**config.mk**
```make
export PLATFORM = asap7
export DESIGN_NAME = multi_task_fifo
export DESIGN_NICKNAME = d
export VERILOG_FILES = /design/src/rtl/multi_task_fifo.sv
export SDC_FILE = /design/constraint.sdc
export NUM_CORES = 2
export LEC_CHECK = 0
export BUFFER_PORTS_ARGS = -buffer_cell BUFx2_ASAP7_75t_R
export CAP_MARGIN = 20
export CORE_UTILIZATION = 63
export CORNER = WC
export CTS_CLUSTER_SIZE = 25
export DETAILED_ROUTE_END_ITERATION = 12
export PLACE_DENSITY = 0.82
export SLEW_MARGIN = 20
export SYNTH_ARGS = -nofsm -noshare
export SYNTH_HDL_FRONTEND = slang
export SYNTH_SLANG_ARGS = --single-unit
```
**constraint.sdc**
```tcl
# times in ps, capacitances in fF
create_clock -name clk -period 870 [get_ports clk]
set_clock_uncertainty 15 [all_clocks]
set_input_delay 130.5 -clock clk [delete_from_list [all_inputs] [get_ports clk]]
set_output_delay 130.5 -clock clk [all_outputs]
set_load 0.5 [all_outputs]
```
**src/rtl/multi_task_fifo.sv**
```systemverilog
`default_nettype none
// ============================================================================
// Module   : multi_task_fifo
// Brief    : NCH independent task queues sharing one NCH x DEPTH storage
//            array. One write and one read port, each steered per cycle.
//            Adds write-through bypass on empty queues, per-channel
//            occupancy/flags, and drop/underflow pulses.
// Revision : 1.0 - initial release
// ============================================================================
module multi_task_fifo #(
  parameter  int DW     = 46,
  parameter  int NCH    = 4,
  parameter  int DEPTH  = 8,
  parameter  int AF_LVL = 6,
  localparam int CHW    = $clog2(NCH),
  localparam int AW     = $clog2(DEPTH)
) (
  input  logic                  clk,
  input  logic                  rst,
  input  logic                  wr_en,
  input  logic [CHW-1:0]        wr_ch,
  input  logic [DW-1:0]         wr_data,
  input  logic                  rd_en,
  input  logic [CHW-1:0]        rd_ch,
  output logic [DW-1:0]         rd_data,
  output logic                  rd_valid,
  output logic [NCH-1:0]        empty,
  output logic [NCH-1:0]        full,
  output logic [NCH-1:0]        almost_full,
  output logic [NCH*(AW+1)-1:0] count,
  output logic                  wr_drop,
  output logic                  rd_underflow
);

  localparam logic [AW:0] C_FULL_CNT = (AW+1)'(DEPTH);
  localparam logic [AW:0] C_AF_CNT   = (AW+1)'(AF_LVL);

  // Shared storage; address is {channel, pointer}. Not reset.
  logic [DW-1:0] mem [NCH*DEPTH];

  logic [AW-1:0] wr_ptr_q [NCH];
  logic [AW-1:0] wr_ptr_d [NCH];
  logic [AW-1:0] rd_ptr_q [NCH];
  logic [AW-1:0] rd_ptr_d [NCH];
  logic [AW:0]   cnt_q    [NCH];
  logic [AW:0]   cnt_d    [NCH];

  logic [DW-1:0] rd_data_q,      rd_data_d;
  logic          rd_valid_q,     rd_valid_d;
  logic          wr_drop_q,      wr_drop_d;
  logic          rd_underflow_q, rd_underflow_d;

  logic          w_wr_ch_ok;
  logic          w_rd_ch_ok;
  logic [AW:0]   w_wr_cnt_sel;
  logic [AW:0]   w_rd_cnt_sel;
  logic [AW-1:0] w_wr_ptr_sel;
  logic [AW-1:0] w_rd_ptr_sel;
  logic          w_same;
  logic          w_wr_full;
  logic          w_wr_empty;
  logic          w_rd_empty;
  logic          w_wa;
  logic          w_ra;
  logic          w_bypass;
  logic [CHW+AW-1:0] w_wr_addr;
  logic [CHW+AW-1:0] w_rd_addr;

  // Channel selects beyond NCH only exist when NCH is not a power of two.
  if (NCH == (1 << CHW)) begin : g_ch_pow2
    assign w_wr_ch_ok = 1'b1;
    assign w_rd_ch_ok = 1'b1;
  end else begin : g_ch_range
    assign w_wr_ch_ok = ({1'b0, wr_ch} < (CHW+1)'(NCH));
    assign w_rd_ch_ok = ({1'b0, rd_ch} < (CHW+1)'(NCH));
  end

  // Pick the addressed channel's count and pointer for each port.
  always_comb begin
    w_wr_cnt_sel = '0;
    w_rd_cnt_sel = '0;
    w_wr_ptr_sel = '0;
    w_rd_ptr_sel = '0;
    for (int c = 0; c < NCH; c++) begin
      if (wr_ch == CHW'(c)) begin
        w_wr_cnt_sel = cnt_q[c];
        w_wr_ptr_sel = wr_ptr_q[c];
      end
      if (rd_ch == CHW'(c)) begin
        w_rd_cnt_sel = cnt_q[c];
        w_rd_ptr_sel = rd_ptr_q[c];
      end
    end
  end

  assign w_same     = wr_en & rd_en & (wr_ch == rd_ch);
  assign w_wr_full  = (w_wr_cnt_sel == C_FULL_CNT);
  assign w_wr_empty = (w_wr_cnt_sel == '0);
  assign w_rd_empty = (w_rd_cnt_sel == '0);
  // A same-channel pair is always accepted on a valid channel: on a full
  // queue the read frees the slot the write fills, on an empty one the word
  // is forwarded straight to the read port.
  assign w_wa       = wr_en & w_wr_ch_ok & (~w_wr_full  | w_same);
  assign w_ra       = rd_en & w_rd_ch_ok & (~w_rd_empty | w_same);
  assign w_bypass   = w_same & w_wr_ch_ok & w_wr_empty;
  assign w_wr_addr  = {wr_ch, w_wr_ptr_sel};
  assign w_rd_addr  = {rd_ch, w_rd_ptr_sel};

  // Next-state for pointers, counts and the registered read/error outputs.
  always_comb begin
    wr_ptr_d       = wr_ptr_q;
    rd_ptr_d       = rd_ptr_q;
    cnt_d          = cnt_q;
    for (int c = 0; c < NCH; c++) begin
      logic inc;
      logic dec;
      inc = w_wa & ~w_bypass & (wr_ch == CHW'(c));
      dec = w_ra & ~w_bypass & (rd_ch == CHW'(c));
      if (inc) wr_ptr_d[c] = wr_ptr_q[c] + AW'(1);
      if (dec) rd_ptr_d[c] = rd_ptr_q[c] + AW'(1);
      cnt_d[c] = cnt_q[c] + (AW+1)'(inc) - (AW+1)'(dec);
    end
    rd_valid_d     = w_ra;
    rd_data_d      = '0;
    if (w_ra) begin
      rd_data_d = w_bypass ? wr_data : mem[w_rd_addr];
    end
    wr_drop_d      = wr_en & ~w_wa;
    rd_underflow_d = rd_en & ~w_ra;
  end

  // Storage write; a bypassed word never lands in memory.
  always_ff @(posedge clk) begin
    if (w_wa && !w_bypass) begin
      mem[w_wr_addr] <= wr_data;
    end
  end

  // Control and output registers, cleared asynchronously.
  always_ff @(posedge clk or negedge rst) begin
    if (!rst) begin
      wr_ptr_q       <= '{default: '0};
      rd_ptr_q       <= '{default: '0};
      cnt_q          <= '{default: '0};
      rd_data_q      <= '0;
      rd_valid_q     <= 1'b0;
      wr_drop_q      <= 1'b0;
      rd_underflow_q <= 1'b0;
    end else begin
      wr_ptr_q       <= wr_ptr_d;
      rd_ptr_q       <= rd_ptr_d;
      cnt_q          <= cnt_d;
      rd_data_q      <= rd_data_d;
      rd_valid_q     <= rd_valid_d;
      wr_drop_q      <= wr_drop_d;
      rd_underflow_q <= rd_underflow_d;
    end
  end

  // Per-channel flags decoded from the registered counts.
  for (genvar c = 0; c < NCH; c++) begin : g_flags
    assign empty[c]                   = (cnt_q[c] == '0);
    assign full[c]                    = (cnt_q[c] == C_FULL_CNT);
    assign almost_full[c]             = (cnt_q[c] >= C_AF_CNT);
    assign count[c*(AW+1) +: (AW+1)]  = cnt_q[c];
  end

  assign rd_data      = rd_data_q;
  assign rd_valid     = rd_valid_q;
  assign wr_drop      = wr_drop_q;
  assign rd_underflow = rd_underflow_q;

endmodule
`default_nettype wire

```
==> results.json <==
{
  "yosys.area_share.simple_pct": 20.5,
  "insertedDiodeCount": 0,
  "antenna_left": 0,
  "synth_ff_type": "DFFHQNx1",
  "initial_core_util_pct": 63.3,
  "tns_ps": 0,
  "drive_above_1_share_pct": 17.6,
  "avgRoutedWirePerCell_um": 3.25,
  "drt-initial-drc-count": 1975,
  "synth_adder_area_share_pct": 0.0763,
  "path_buf_inv": 1,
  "final_core_util_pct": 64.9,
  "cts_buffers": 84,
  "finalHoldViolCount": 0,
  "synth-seq-area-share_pct": 43.3,
  "synth_common_cells": "1521 x AO21x1, 1472 x DFFHQNx1, 1188 x NOR2x1, 694 x BUFx2, 624 x AND3x1",
  "clkLatencyLatePin_ps": 169,
  "portBuffers": 130,
  "yosysTopAreaCell": "DFFHQNx1",
  "setup_viol": 0,
  "grt_max_degree": 80,
  "fin_nets": 7599,
  "h-tree-depth": 3,
  "syn_area_per_cell_um2": 0.137,
  "postCtsSetupRepairBufs": 0,
  "end_kind": "flop",
  "place.gp.congestion": 0.595,
  "area_delta_synth_final_pct": 2.41,
  "hold_path.class": "primary input to flop",
  "vias": 73900,
  "synth-seq-cells": 1561,
  "drt-total-wl_um": 26000,
  "grt_pass1_vias": 64400,
  "clock_sinks": 1561,
  "drv_cap": 0,
  "io_pins": 131,
  "path_cells": "NAND3x1 > AO22x1 > AO221x1 > AO21x2 > AND3x1 > BUFx6f > NOR2x1 > AO21x1",
  "finalCritPeriodShare_pct": 84.4,
  "netlist_instances": 7822,
  "report.final.slew_viol_count": 0,
  "critical_path_class": "flop to flop",
  "path_delay_family": "compound AO/OA/AOI/OAI gates",
  "synth_area_leaders": "DFFHQNx1 40%, AO21x1 12%, NOR2x1 9.7%",
  "synth_compound_area_share_pct": 28.7,
  "cts_root_buf": "BUFx8",
  "clock_path_buffers": 3,
  "ys_warn_count": 1,
  "firstDrtPassIters": 7,
  "cp-start-kind": "flop",
  "viasPerCell": 9.24,
  "synth_top_area_share_pct": 40.1,
  "irDropWorstVdd_v": 0.00330,
  "cp_max_fo": 50,
  "multiInputGateArea_um2": 535,
  "cts_tree": "done",
  "slowest_stage": "DFFASRHQNx1",
  "drcViolationCount": 0,
  "chipHeight_um": 43.2,
  "overflow": 0,
  "clk_pin_slew_worst_paths_ps": 25,
  "fin_crit_ps": 735,
  "postSynth.asyncResetShare_pct": 5.70,
  "die-width_um": 43.2,
  "coreArea_um2": 1690,
  "slew_headroom_pct": 18.3,
  "max_freq_ghz": 1.36,
  "tightest_slew_ps": 262,
  "grt_pass1_wl_um": 38000,
  "design.die.area_um2": 1870,
  "cp_data_arrival_time_ps": 864,
  "synth.distinct_cells": 40,
  "crit_path_max_incr_delay_ps": 118,
  "grt_setup_unrepaired": "no",
  "rows": 152,
  "synth_comb_area_leader": "compound AO/OA/AOI/OAI gates",
  "grt_usage_pct": 16.2,
  "powerDensity_nw_per_um2": 7290,
  "dp_hpwl_um": 15700,
  "mappedNetlistArea_um2": 1070,
  "p_leak_uw": 12.0,
  "required_ps": 999,
  "synthXorXnorAreaFrac_pct": 0.646,
  "outcome": "finished, final reports clean",
  "synth_most_common_cell": "AO21x1",
  "ff_latch_area_um2": 463,
  "fillers": 7917
}
[cell usage in the layout (no fill, tap or decap), drive strengths merged, types with 104 or more instances in the layout]
cell type     n
AND3        624
OR3         188
INV         104
NOR2       1188
AND2        142
NAND2       331
AO21       1523
OA21        463
DFFHQN     1472
AOI211      322
BUF         535
[report_power, final]
group	leakage (uW)	switching [uW]	internal [uW]
logic	6.22	1320	1630
clock network	0.805	591	689
registers	5.00	586	3170
total	12.0	2490	5490
[final cells by class]
type / count / share of cell area, %
clock buffers: 135 / 3.27
clock inverters: 23 / 0.267
inverters: 85 / 0.343
multi-input cells: 5320 / 48.8
flip-flops and latches: 1561 / 42.3
well taps: 381 / 1.01
tie cells: 89 / 0.355
repair buffers: 400 / 3.67
[cell families (layout without fill, tap and decap cells)]
group                    Yosys count  count (layout)
AO/OA/AOI/OAI                   2770            2770
XOR/XNOR                          43              43
adder cells (fa/ha/maj)            4               4
buffers and inverters            940             643
flip-flops                      1561            1561
other                              1              89
AND/OR/NAND/NOR                 2503            2503
[worst reg2reg max path: cells and delay by family (launching register included)]
family / cells / stage delay, ps
buf+inv: 1 / 68
compound gates: 4 / 271
simple gates: 3 / 240
flops: 1 / 118
[through the flow]
stage	hold WS, ps	worst slack (ps)	instance area (um^2)	instances	power, uW
3_5_place_dp	61.0	70.6	1050	7825	6700
6_report	22.4	135	1100	7994	7990
3_3_place_gp	60.3	82.8	1050	7825	6660
5_1_grt	10.6	127	1100	7994	8200
4_1_cts	8.62	161	1090	7989	7950
2_1_floorplan	58.1	177	1070	7910	6330
[path summary, 6_finish.rpt]
path | from | to | slack [ps] | cells after the start
max | count[0] | mem[27][5] | 135 | 8
min | rd_en | rd_underflow | 22 | 4
max reg2reg | count[0] | mem[27][5] | 135 | 8
min reg2reg | mem[24][43] | mem[24][43] | 61 | 1
max in group asynchronous | rst | rd_data[18] | 604 | 6
min in group asynchronous | rst | rd_data[34] | 35 | 4
[repair_timing]
item	4_1_cts	5_1_grt
hold buffers	6	0
endpoints found under the hold margin	38	0
gates resized for setup	0	0
[layer usage]
layer	global-route usage, %	wire length (um)	up-vias
M2	40.0	8710	40300
M5	1.99	448	23
M4	5.31	4610	448
M1	-	-	26400
M7	0	0	-
M3	32.1	12200	6636
M6	0	35	0
[state kept, by name (all words and copies together) (netlist names)]
name,cells
mem,1472
rd_data,46
count,16
rd_ptr_q,12
wr_ptr_q,12
rd_underflow,1
rd_valid,1
wr_drop,1
Note: power is estimated with default switching activity, not from simulation.
